File: src/rtl/gcd_pkg.sv
// Shared definitions for the GCD request sequencer and the GCD core:
// bus width, default timeout and the sequencer state encoding.
package gcd_pkg;

   localparam int GCD_WIDTH          = 16;
   localparam int GCD_TIMEOUT_CYCLES = 1024;

   typedef enum logic [2:0] {
      ST_IDLE   = 3'd0,
      ST_START  = 3'd1,
      ST_LOAD_A = 3'd2,
      ST_LOAD_B = 3'd3,
      ST_WAIT   = 3'd4,
      ST_RESP   = 3'd5
   } gcd_state_t;

   // Width of the WAIT-cycle counter; never below one bit.
   function automatic int timeout_cnt_width(input int cycles);
      return (cycles > 2) ? $clog2(cycles) : 1;
   endfunction

endpackage

File: src/rtl/gcd_request_sequencer_if.sv
// Request/response channels plus the core start/data/done bus.
// slave: the sequencer. master: the requester and core side.
interface gcd_request_sequencer_if
   import gcd_pkg::*;
#(
   parameter int WIDTH = GCD_WIDTH
);
   logic             req_valid;
   logic             req_ready;
   logic [WIDTH-1:0] req_a;
   logic [WIDTH-1:0] req_b;
   logic             rsp_valid;
   logic             rsp_ready;
   logic [WIDTH-1:0] rsp_gcd;
   logic             rsp_timeout;
   logic             core_start;
   logic [WIDTH-1:0] core_data;
   logic             core_done;
   logic [WIDTH-1:0] core_result;

   modport slave (
      input  req_valid, req_a, req_b, rsp_ready, core_done, core_result,
      output req_ready, rsp_valid, rsp_gcd, rsp_timeout, core_start, core_data
   );

   modport master (
      output req_valid, req_a, req_b, rsp_ready, core_done, core_result,
      input  req_ready, rsp_valid, rsp_gcd, rsp_timeout, core_start, core_data
   );
endinterface

File: src/rtl/gcd_timeout_counter.sv
// Counts cycles spent waiting on the core and flags the last allowed cycle.
module gcd_timeout_counter
   import gcd_pkg::*;
#(
   parameter int TIMEOUT_CYCLES = GCD_TIMEOUT_CYCLES
) (
   input  logic clk,
   input  logic rst_n,
   input  logic clear,
   input  logic enable,
   output logic expired
);
   localparam int            CW   = timeout_cnt_width(TIMEOUT_CYCLES);
   localparam logic [CW-1:0] LAST = CW'(TIMEOUT_CYCLES - 1);

   logic [CW-1:0] count;

   // Clear outside WAIT, advance one step per WAIT cycle.
   always_ff @(posedge clk or negedge rst_n) begin
      if (!rst_n) begin
         count <= '0;
      end else if (clear) begin
         count <= '0;
      end else if (enable) begin
         count <= count + 1'b1;
      end
   end

   assign expired = enable && (count == LAST);
endmodule

File: src/rtl/gcd_request_sequencer.sv
// Initiator front end for the subtractive GCD core: accepts operand pairs,
// drives start plus the A/B bus loads, waits for done (with timeout) and
// returns the result. Zero operands bypass the core entirely.
module gcd_request_sequencer
   import gcd_pkg::*;
#(
   parameter int WIDTH          = GCD_WIDTH,
   parameter int TIMEOUT_CYCLES = GCD_TIMEOUT_CYCLES
) (
   input logic                  clk,
   input logic                  rst_n,
   gcd_request_sequencer_if.slave bus
);
   gcd_state_t       state;
   logic [WIDTH-1:0] a_reg;
   logic [WIDTH-1:0] b_reg;
   logic [WIDTH-1:0] rsp_gcd_reg;
   logic [WIDTH-1:0] core_data_reg;
   logic             req_ready_reg;
   logic             rsp_valid_reg;
   logic             rsp_timeout_reg;
   logic             core_start_reg;
   logic             cnt_enable;
   logic             cnt_clear;
   logic             cnt_expired;

   assign cnt_enable = (state == ST_WAIT);
   assign cnt_clear  = !cnt_enable;

   gcd_timeout_counter #(
      .TIMEOUT_CYCLES (TIMEOUT_CYCLES)
   ) u_timeout (
      .clk     (clk),
      .rst_n   (rst_n),
      .clear   (cnt_clear),
      .enable  (cnt_enable),
      .expired (cnt_expired)
   );

   // Sequencer FSM; every output is a register updated here.
   always_ff @(posedge clk or negedge rst_n) begin
      if (!rst_n) begin
         state           <= ST_IDLE;
         a_reg           <= '0;
         b_reg           <= '0;
         rsp_gcd_reg     <= '0;
         core_data_reg   <= '0;
         req_ready_reg   <= 1'b1;
         rsp_valid_reg   <= 1'b0;
         rsp_timeout_reg <= 1'b0;
         core_start_reg  <= 1'b0;
      end else begin
         case (state)
            ST_IDLE: begin
               if (bus.req_valid && req_ready_reg) begin
                  a_reg         <= bus.req_a;
                  b_reg         <= bus.req_b;
                  req_ready_reg <= 1'b0;
                  if ((bus.req_a == '0) || (bus.req_b == '0)) begin
                     // The core never terminates on a zero operand; answer directly.
                     rsp_gcd_reg     <= bus.req_a | bus.req_b;
                     rsp_timeout_reg <= 1'b0;
                     rsp_valid_reg   <= 1'b1;
                     state           <= ST_RESP;
                  end else begin
                     core_start_reg <= 1'b1;
                     core_data_reg  <= '0;
                     state          <= ST_START;
                  end
               end
            end
            ST_START: begin
               core_start_reg <= 1'b0;
               core_data_reg  <= a_reg;
               state          <= ST_LOAD_A;
            end
            ST_LOAD_A: begin
               core_data_reg <= b_reg;
               state         <= ST_LOAD_B;
            end
            ST_LOAD_B: begin
               core_data_reg <= '0;
               state         <= ST_WAIT;
            end
            ST_WAIT: begin
               // Done takes priority over an expiring timeout.
               if (bus.core_done) begin
                  rsp_gcd_reg     <= bus.core_result;
                  rsp_timeout_reg <= 1'b0;
                  rsp_valid_reg   <= 1'b1;
                  state           <= ST_RESP;
               end else if (cnt_expired) begin
                  rsp_gcd_reg     <= '0;
                  rsp_timeout_reg <= 1'b1;
                  rsp_valid_reg   <= 1'b1;
                  state           <= ST_RESP;
               end
            end
            ST_RESP: begin
               if (bus.rsp_ready) begin
                  rsp_valid_reg <= 1'b0;
                  req_ready_reg <= 1'b1;
                  state         <= ST_IDLE;
               end
            end
            default: begin
               core_start_reg <= 1'b0;
               core_data_reg  <= '0;
               rsp_valid_reg  <= 1'b0;
               req_ready_reg  <= 1'b1;
               state          <= ST_IDLE;
            end
         endcase
      end
   end

   assign bus.req_ready   = req_ready_reg;
   assign bus.rsp_valid   = rsp_valid_reg;
   assign bus.rsp_gcd     = rsp_gcd_reg;
   assign bus.rsp_timeout = rsp_timeout_reg;
   assign bus.core_start  = core_start_reg;
   assign bus.core_data   = core_data_reg;
endmodule
File: src/flat_wrapper.sv
// flat-port wrapper written by rule: the top's interface ports become plain ports
module gcd_request_sequencer_flat import gcd_pkg::*;
#(
   parameter int WIDTH          = GCD_WIDTH,
   parameter int TIMEOUT_CYCLES = GCD_TIMEOUT_CYCLES
)
  (clk, rst_n, bus_req_valid, bus_req_a, bus_req_b, bus_rsp_ready, bus_core_done, bus_core_result, bus_req_ready, bus_rsp_valid, bus_rsp_gcd, bus_rsp_timeout, bus_core_start, bus_core_data);
  gcd_request_sequencer_if #(.WIDTH(WIDTH)) bus_i ();
  input logic clk;
  input logic rst_n;
  input wire logic [$bits(bus_i.req_valid)-1:0] bus_req_valid;
  input wire logic [$bits(bus_i.req_a)-1:0] bus_req_a;
  input wire logic [$bits(bus_i.req_b)-1:0] bus_req_b;
  input wire logic [$bits(bus_i.rsp_ready)-1:0] bus_rsp_ready;
  input wire logic [$bits(bus_i.core_done)-1:0] bus_core_done;
  input wire logic [$bits(bus_i.core_result)-1:0] bus_core_result;
  output wire logic [$bits(bus_i.req_ready)-1:0] bus_req_ready;
  output wire logic [$bits(bus_i.rsp_valid)-1:0] bus_rsp_valid;
  output wire logic [$bits(bus_i.rsp_gcd)-1:0] bus_rsp_gcd;
  output wire logic [$bits(bus_i.rsp_timeout)-1:0] bus_rsp_timeout;
  output wire logic [$bits(bus_i.core_start)-1:0] bus_core_start;
  output wire logic [$bits(bus_i.core_data)-1:0] bus_core_data;
  assign bus_i.req_valid = bus_req_valid;
  assign bus_i.req_a = bus_req_a;
  assign bus_i.req_b = bus_req_b;
  assign bus_i.rsp_ready = bus_rsp_ready;
  assign bus_i.core_done = bus_core_done;
  assign bus_i.core_result = bus_core_result;
  assign bus_req_ready = bus_i.req_ready;
  assign bus_rsp_valid = bus_i.rsp_valid;
  assign bus_rsp_gcd = bus_i.rsp_gcd;
  assign bus_rsp_timeout = bus_i.rsp_timeout;
  assign bus_core_start = bus_i.core_start;
  assign bus_core_data = bus_i.core_data;
  gcd_request_sequencer #(.WIDTH(WIDTH), .TIMEOUT_CYCLES(TIMEOUT_CYCLES)) u_core (.clk(clk), .rst_n(rst_n), .bus(bus_i));
endmodule
File: config.mk
export PLATFORM = asap7
export DESIGN_NAME = gcd_request_sequencer_flat
export DESIGN_NICKNAME = d
export VERILOG_FILES = /design/src/rtl/gcd_pkg.sv /design/src/rtl/gcd_request_sequencer_if.sv /design/src/rtl/gcd_timeout_counter.sv /design/src/rtl/gcd_request_sequencer.sv /design/src/flat_wrapper.sv
export SDC_FILE = /design/constraint.sdc
export NUM_CORES = 1
export LEC_CHECK = 0
export ABC_AREA = 1
export BUFFER_PORTS_ARGS = -buffer_cell BUFx2_ASAP7_75t_R
export CORE_MARGIN = 1.5
export CORE_UTILIZATION = 25
export CORNER = TC
export DETAILED_ROUTE_END_ITERATION = 8
export SLEW_MARGIN = 30
export SYNTH_ARGS = -nofsm -noshare
export SYNTH_HDL_FRONTEND = slang
export SYNTH_SLANG_ARGS = --single-unit
export TNS_END_PERCENT = 5
File: constraint.sdc
# times in ps, capacitances in fF
create_clock -name clk -period 300 [get_ports clk]
set_input_delay 15 -clock clk [delete_from_list [all_inputs] [get_ports clk]]
set_output_delay 15 -clock clk [all_outputs]
set_load 2 [all_outputs]
==> flow_metrics.py, run 1 <==
metrics = {
    "clock_tree": {
        "cts-buffers-inserted": 9,
        "cts_setup_buffers": 0,
        "clockBufferDepth": 2,
        "tritoncts": "done",
        "ctsHtreeMaxLevel": 3,
        "root_buffer": "BUFx4",
        "cts.sinks": 81,
        "path_clk_slew_ps": 24,
        "clk_latency_ps": 64,
    },
    "floorplan": {
        "die_x_um": 19.3,
        "initial_core_util_pct": 25.6,
        "die_area_um2": 372,
        "io_pins": 89,
        "rows": 59,
        "die_h_um": 19.3,
        "core_um2": 259,
    },
    "cells_and_area": {
        "final_cell_mix": "159 x BUFx2, 94 x NOR2x1, 81 x DFFASRHQNx1, 81 x TIEHIx1, 75 x INVx1",
        "area_growth_pct": 30.0,
        "ff_latch_area_um2": 30.7,
        "drive_gt1_share_pct": 34.9,
        "multi_input_area_um2": 29.7,
        "mostFrequentLayoutCell": "BUFx2",
        "fin_nets": 789,
        "diodes": 0,
        "final_cells": 858,
        "fill_cells": 1324,
    },
    "worst_hold_path": {
        "min_from": "bus_core_result[3]",
        "hold_depth": 5,
        "hold_path_class": "in2reg",
    },
    "pwr": {
        "switching_share_pct": 41.4,
        "peakVddDrop_v": 0.00413,
        "cellPowerDensity_nw_per_um2": 18400,
        "p_clk_share_pct": 12.4,
        "leakagePower_nw": 57.2,
        "switching_power_uw": 656,
        "p_total_mw": 1.59,
        "p_comb_share_pct": 52.4,
        "p_int_uw": 930,
        "seq_power_share_pct": 35.2,
    },
    "global_routing": {
        "grt_overflow": 0,
        "grt_pass1_vias": 4787,
        "grt_pass1_wl_um": 2510,
        "grt_start_max_net_pins": 37,
        "grt_usage_pct": 5.40,
    },
    "yosys": {
        "synth_seq_cells": 81,
        "post-synth-top-area-cell": "DFFASRHQNx1",
        "synth_cell_types": 29,
        "postSynthCellCount": 491,
        "syn_avg_cell_area_um2": 0.135,
        "synth_top_cells_by_area": "DFFASRHQNx1 46%, NOR2x1 12%, AO21x1 7.0%, INVx1 4.9%, OR2x2 4.4%",
        "yosysTopAreaCellShare_pct": 46.3,
        "ys_seq_area_share_pct": 46.3,
        "synthesis.area_um2": 66.3,
        "yosysWarnings": 1,
    },
    "setup_path": {
        "r2r_start": "u_core.u_timeout.count[0]",
        "path_max_fanout": 18,
        "worstSetupStartpoint": "u_core.u_timeout.count[0]",
        "critPathLaunchType": "register",
        "cp-end-kind": "register",
        "crit_type": "reg2reg",
        "r2r_cells": 9,
        "worstPathArrival_ps": 337,
        "cp.required_ps": 346,
    },
    "detailed_routing": {
        "ant_nets": 0,
        "wire_per_inst_um": 1.89,
        "wl_m3_um": 784,
        "route.detailed.drc": 0,
        "drt_iter0_markers": 105,
        "route.vias.total": 4950,
        "wirelength_m2_um": 639,
        "wl_um": 1620,
        "wl_m4_um": 126,
        "dr.pass1.iters": 3,
        "vias_per_cell": 5.77,
    },
    "placed_design": {
        "dp_hpwl_um": 1220,
        "port_buffers": 88,
        "dp_cells": 774,
        "place_congestion": 0.527,
    },
    "sta": {
        "rsz0062_at_grt": "no",
        "hold_ws_ps": 4.07,
        "tns_ps": 0,
        "skew_ps": 3.58,
        "finalMaxSlewViolations": 0,
        "tightest_slew_ps": 116,
        "max_slew_margin_pct": 63.7,
        "final.min_clock_period_ps": 290,
        "hold_violations": 0,
        "period_share_pct": 96.8,
        "fmax_mhz": 3440,
        "setup_viol": 0,
    },
    "status": {
        "status": "finished clean",
    },
    "flow_run": {
        "cap_violations": 0,
    },
}
==> Yosys cell counts (all sizes together) <==
cell / instances
AND2: 3
AND3: 30
AO21: 53
AO32: 16
AOI21: 22
AOI22: 1
BUF: 24
DFFASRHQN: 81
INV: 78
NAND2: 23
NAND3: 1
NOR2: 113
NOR3: 1
OA21: 3
OAI21: 5
OR2: 33
OR3: 2
OR4: 1
TIEHI: 1
==> kinds of logic (layout without fill, tap and decap cells) <==
| logic type | count (synthesis) | count (layout) | synth area share [%] |
|---|---|---|---|
| AO/OA/AOI/OAI | 100 | 100 | 15.2 |
| AND/OR/NAND/NOR | 207 | 207 | 29.5 |
| flip-flops | 81 | 81 | 46.3 |
| other | 1 | 81 | 0.0659 |
| buffers and inverters | 102 | 271 | 8.92 |
==> power by group through the flow <==
stage	Sequential (mW)	Clock, mW	Combinational, mW
after floorplan	0.553	0	0.675
after global placement	0.567	0	0.819
after detailed placement	0.568	0	0.822
after CTS	0.559	0.199	0.839
after global routing	0.568	0.210	0.882
final	0.558	0.196	0.832
==> final cells by class <==
cell class	count	area share, %
Sequential cell	81	35.6
Multi-Input combinational cell	307	34.4
Timing Repair Buffer	178	15.9
Clock buffer	13	1.67
Tap cell	118	3.99
Clock inverter	2	0.169
Inverter	78	4.11
Tie cell	81	4.11
==> stage by stage <==
stage	area, um^2	setup slack (ps)	utilization [%]
2_1_floorplan	69.8	0.934	-
3_3_place_gp	79.6	14.3	30.7
3_5_place_dp	79.6	11.4	30.7
4_1_cts	86.2	9.18	33.3
5_1_grt	86.2	2.82	33.3
6_report	86.2	9.53	33.3
==> per-layer routing <==
metal	global-route usage, %	share of wire, %	vias up
M1	-	-	1950
M4	1.83	7.8	56
M5	1.95	4.3	0
M3	10.7	48	233
M7	0	0	-
M6	0	0	0
M2	11.9	39	2711
==> worst max-delay path: stages, from the launching register on <==
cell,delay (ps)
DFFASRHQNx1,70
NOR2x1,27
NAND2x2,24
NOR2x1,21
NAND2x1,22
AOI21x1,18
OAI21x1,12
BUFx10,32
NOR2x2,19
NOR2x2,11
==> final timing paths <==
kind                                           to  slack (ps)
hold / removal              u_core.bus.rsp_gcd[3]           4
max in group asynchronous    u_core.bus.req_ready         246
min in group asynchronous         u_core.b_reg[3]           7
setup reg to reg           u_core.bus.rsp_gcd[13]          10
setup / recovery           u_core.bus.rsp_gcd[13]          10
hold reg to reg              u_core.bus.rsp_valid          58
==> what timing repair did <==
action                     4_1_cts  5_1_grt
setup endpoints to repair        0        7
hold buffers                    69        0
hold endpoints to repair        49        0
gates resized for setup          0        2
(Power assumes the default switching activity.)
==> run 2: changes to the inputs <==
--- a/config.mk
+++ b/config.mk
@@ -11,6 +11,7 @@
 export CORE_UTILIZATION = 25
 export CORNER = TC
 export DETAILED_ROUTE_END_ITERATION = 8
+export PLACE_DENSITY_LB_ADDON = 0.05
 export SLEW_MARGIN = 30
 export SYNTH_ARGS = -nofsm -noshare
 export SYNTH_HDL_FRONTEND = slang
==> flow_metrics.py, run 2 (synthesis gave the netlist of run 1 again) <==
metrics = {
    "detailed_routing": {
        "ant_nets": 0,
        "dr.pass1.iters": 4,
        "route.vias.total": 5102,
        "wire_per_inst_um": 2.01,
        "route.detailed.drc": 0,
        "drt_iter0_markers": 122,
        "wl_um": 1780,
        "vias_per_cell": 5.76,
    },
    "clock_tree": {
        "cts.sinks": 81,
        "clockBufferDepth": 2,
        "ctsHtreeMaxLevel": 3,
        "cts-buffers-inserted": 9,
        "tritoncts": "done",
        "path_clk_slew_ps": 26,
        "clk_latency_ps": 65,
        "root_buffer": "BUFx4",
    },
    "setup_path": {
        "worstPathArrival_ps": 337,
        "cp.required_ps": 350,
        "cp-end-kind": "register",
        "critPathLaunchType": "register",
        "path_max_fanout": 5,
        "r2r_cells": 9,
        "r2r_slack_ps": 13,
        "r2r_end": "u_core.bus.rsp_gcd[9]",
        "crit_type": "reg2reg",
        "r2r_start": "u_core.u_timeout.count[4]",
    },
    "cells_and_area": {
        "fill_cells": 1342,
        "diodes": 0,
        "mostFrequentLayoutCell": "BUFx2",
        "final_cell_mix": "174 x BUFx2, 93 x NOR2x1, 81 x DFFASRHQNx1, 81 x TIEHIx1, 75 x INVx1",
        "final_cells": 885,
        "drive_gt1_share_pct": 37.3,
        "fin_nets": 815,
        "final_cell_area_um2": 88.7,
        "area_growth_pct": 33.6,
        "final_util_pct": 34.2,
    },
    "sta": {
        "hold_violations": 0,
        "final.min_clock_period_ps": 287,
        "period_share_pct": 95.7,
        "tightest_slew_ps": 82.0,
        "finalMaxSlewViolations": 0,
        "fmax_mhz": 3480,
        "tns_ps": 0,
        "skew_ps": 4.42,
        "max_slew_margin_pct": 74.4,
        "setup_viol": 0,
    },
    "global_routing": {
        "grt_start_max_net_pins": 41,
        "grt_overflow": 0,
        "grt_pass1_wl_um": 2660,
        "grt_pass1_vias": 4904,
        "grt_usage_pct": 5.76,
    },
    "pwr": {
        "peakVddDrop_v": 0.00538,
        "cellPowerDensity_nw_per_um2": 18500,
        "leakagePower_nw": 60.5,
        "p_total_mw": 1.64,
    },
    "floorplan": {
        "core_um2": 259,
        "initial_core_util_pct": 25.6,
        "die_area_um2": 372,
        "die_x_um": 19.3,
        "io_pins": 89,
        "rows": 59,
        "die_h_um": 19.3,
    },
    "placed_design": {
        "port_buffers": 88,
        "place_area_um2": 80.0,
        "dp_cells": 779,
        "dp_hpwl_um": 1290,
        "place_congestion": 0.527,
    },
    "worst_hold_path": {
        "hold_path_class": "in2reg",
        "min_from": "bus_core_result[0]",
        "hold_path_end": "u_core.bus.rsp_gcd[0]",
        "hold_depth": 5,
    },
    "flow_run": {
        "cap_violations": 0,
    },
    "status": {
        "status": "finished clean",
    },
}
[run 2: cell types whose count changed in the layout (fill, tap and decap cells not counted)]
cell | previous run | this run
BUFx10 | 2 | 3
BUFx2 | 159 | 174
BUFx3 | 14 | 22
BUFx4f | 0 | 1
BUFx6f | 6 | 7
INVx3 | 2 | 1
INVx4 | 1 | 3
NOR2x1 | 94 | 93
NOR2x2 | 19 | 20
[run 2: critical path, stage by stage (launching register included)]
cell         delay (ps)
DFFASRHQNx1          71
NOR2x1               23
NAND2x1              23
NOR2x2               16
NAND2x1              23
AOI21x1              27
OAI21x1              23
BUFx10               34
NOR2x2               14
NOR2x2               11
[run 2: timing repair]
item                                    4_1_cts  5_1_grt
hold endpoints to repair                     54       12
endpoints found under the setup margin        0       17
resized for setup                             0        7
setup buffers                                 0        3
hold buffers                                 73       12
[run 2: layout make-up]
class | count | area (um^2) | share of cell area [%]
Clock buffer | 13 | 1.57 | 1.78
Tap cell | 118 | 3.44 | 3.88
Clock inverter | 3 | 0.248 | 0.280
Timing Repair Buffer | 204 | 15.9 | 17.9
Multi-Input combinational cell | 307 | 29.7 | 33.5
Tie cell | 81 | 3.54 | 4.00
Inverter | 78 | 3.54 | 4.00
Sequential cell | 81 | 30.7 | 34.6
[run 2: metal layers]
layer	vias to the layer above	track usage [%]	wire, um
M6	0	0	0
M2	2830	13.2	737
M7	-	0	0
M1	2003	-	-
M5	0	1.47	58
M4	56	1.89	123
M3	213	11.6	857
[run 2: per-stage QoR]
stage / hold slack [ps] / worst slack (ps)
floorplan: -11.7 / 0.934
global placement: 33.3 / 10.8
detailed placement: 34.1 / 8.52
CTS: 0.146 / 6.82
global route: 0.0102 / -2.22
finish: 3.03 / 13.0
[run 2: worst max path at each step]
stage                              start  slack [ps]  depth (start not counted)                      to
2_1_floorplan            u_core.state[2]         0.9                         10  u_core.bus.rsp_gcd[10]
3_3_place_gp   u_core.u_timeout.count[1]          11                          9   u_core.bus.rsp_gcd[6]
3_5_place_dp   u_core.u_timeout.count[1]           9                          9   u_core.bus.rsp_gcd[6]
4_1_cts        u_core.u_timeout.count[1]           7                          9   u_core.bus.rsp_gcd[6]
5_1_grt        u_core.u_timeout.count[5]          -2                          9   u_core.bus.rsp_gcd[9]
6_report       u_core.u_timeout.count[4]          13                          9   u_core.bus.rsp_gcd[9]
[run 2: report_power, final]
group / switching (mW) / internal (mW)
combinational: 0.483 / 0.393
sequential: 0.0806 / 0.472
clock: 0.115 / 0.101
==> run 3: changes to the inputs <==
--- a/config.mk
+++ b/config.mk
@@ -10,6 +10,7 @@
 export CORE_MARGIN = 1.5
 export CORE_UTILIZATION = 25
 export CORNER = TC
+export CTS_BUF_LIST = BUFx2_ASAP7_75t_R
 export DETAILED_ROUTE_END_ITERATION = 8
 export PLACE_DENSITY_LB_ADDON = 0.05
 export SLEW_MARGIN = 30
==> flow_metrics.py, run 3 (synthesis gave the netlist of run 1 again) <==
metrics = {
    "status": {
        "status": "finished clean",
    },
    "floorplan": {
        "initial_core_util_pct": 25.6,
        "rows": 59,
        "die_x_um": 19.3,
        "io_pins": 89,
        "die_h_um": 19.3,
        "die_area_um2": 372,
        "core_um2": 259,
    },
    "global_routing": {
        "grt_usage_pct": 5.84,
        "grt_overflow": 0,
        "grt_pass1_wl_um": 2720,
        "grt_start_max_net_pins": 41,
        "grt_pass1_vias": 5191,
    },
    "clock_tree": {
        "path_clk_slew_ps": 46,
        "clockBufferDepth": 2,
        "cts.sinks": 81,
        "cts-buffers-inserted": 9,
        "tritoncts": "done",
        "root_buffer": "BUFx2",
        "ctsHtreeMaxLevel": 3,
        "clk_latency_ps": 68,
    },
    "flow_run": {
        "cap_violations": 0,
    },
    "setup_path": {
        "cp-end-kind": "register",
        "crit_type": "reg2reg",
        "critPathLaunchType": "register",
        "r2r_cells": 9,
        "cp.required_ps": 352,
        "path_max_fanout": 7,
        "worstSetupStartpoint": "u_core.state[2]",
        "endpoint": "u_core.bus.rsp_gcd[4]",
        "r2r_start": "u_core.state[2]",
        "r2r_end": "u_core.bus.rsp_gcd[4]",
        "r2r_slack_ps": 13,
        "worstPathArrival_ps": 339,
    },
    "detailed_routing": {
        "wl_um": 1790,
        "ant_nets": 0,
        "dr.pass1.iters": 4,
        "drt_iter0_markers": 110,
        "route.vias.total": 5267,
        "route.detailed.drc": 0,
        "vias_per_cell": 5.71,
        "wire_per_inst_um": 1.94,
    },
    "placed_design": {
        "dp_hpwl_um": 1290,
        "port_buffers": 88,
        "place_congestion": 0.527,
    },
    "sta": {
        "period_share_pct": 95.8,
        "tightest_slew_ps": 83.2,
        "max_slew_margin_pct": 74.0,
        "fmax_mhz": 3480,
        "finalMaxSlewViolations": 0,
        "setup_viol": 0,
        "hold_violations": 0,
        "tns_ps": 0,
        "skew_ps": 6.73,
        "final.min_clock_period_ps": 287,
    },
    "cells_and_area": {
        "area_growth_pct": 36.9,
        "diodes": 0,
        "mostFrequentLayoutCell": "BUFx2",
        "drive_gt1_share_pct": 40.3,
        "final_cell_mix": "218 x BUFx2, 93 x NOR2x1, 81 x DFFASRHQNx1, 81 x TIEHIx1, 75 x INVx1",
        "final_util_pct": 35.1,
        "fin_nets": 852,
    },
    "pwr": {
        "p_total_mw": 1.68,
        "peakVddDrop_v": 0.00546,
        "cellPowerDensity_nw_per_um2": 18500,
        "leakagePower_nw": 62.4,
    },
    "worst_hold_path": {
        "hold_path_class": "in2reg",
        "min_from": "bus_core_result[1]",
    },
}
[run 3: metal layers]
layer / routed length [um] / global-route usage (%) / share of wire (%)
M2: 740 / 13.2 / 41
M3: 879 / 11.9 / 49
M4: 113 / 1.82 / 6.3
M5: 57 / 1.59 / 3.2
M6: 0 / 0 / 0
M7: 0 / 0 / 0
[run 3: stage by stage]
stage | worst slack, ps | hold WS [ps] | instance area (um^2) | cells
finish | 12.6 | 8.09 | 90.8 | 922
global route | -0.384 | 0.350 | 90.8 | 922
CTS | 4.13 | 5.14 | 89.9 | 915
detailed placement | 8.52 | 34.1 | 80.0 | 779
global placement | 10.8 | 33.3 | 80.0 | 779
floorplan | 0.934 | -11.7 | 69.8 | 571
[run 3: final cells by class]
| cell class | instances | area [um^2] |
|---|---|---|
| timing repair buffer | 241 | 18.7 |
| clock inverter | 6 | 0.423 |
| multi-input combinational | 307 | 29.8 |
| tie | 81 | 3.54 |
| tap | 118 | 3.44 |
| clock buffer | 10 | 0.729 |
| fill | 1374 | 168 |
| inverter | 78 | 3.54 |
| sequential | 81 | 30.7 |
[run 3: how the worst min path moves through the flow]
stage,to,depth (start not counted),slack [ps]
2_1_floorplan,u_core.bus.req_ready,0,-12
3_3_place_gp,u_core.bus.core_data[3],1,33
3_5_place_dp,u_core.a_reg[3],1,34
4_1_cts,u_core.bus.rsp_gcd[1],6,5
5_1_grt,u_core.bus.rsp_gcd[1],6,0.3
6_report,u_core.bus.rsp_gcd[1],6,8
[run 3: worst max-delay path: stages (launching register included)]
cell and delay (ps):
DFFASRHQNx1 81, INVx4 21, AND3x2 41, INVx6 11, NOR2x2 9, AOI21x1 20
OAI21x1 26, BUFx10 37, NOR2x1 13, NOR2x1 12
[run 3: power breakdown]
| group | switching (mW) | internal (mW) | leakage (nW) | total, mW |
|---|---|---|---|---|
| combinational | 0.506 | 0.465 | 47.6 | 0.971 |
| clock | 0.116 | 0.0406 | 1.12 | 0.157 |
| sequential | 0.0798 | 0.470 | 13.6 | 0.549 |
| total | 0.702 | 0.975 | 62.4 | 1.68 |
[run 3: timing repair]
| action | CTS | global route |
|---|---|---|
| endpoints found under the hold margin | 67 | 0 |
| endpoints found under the setup margin | 0 | 17 |
| resized for setup | 0 | 10 |
| setup buffers | 0 | 4 |
| hold buffers | 120 | 0 |
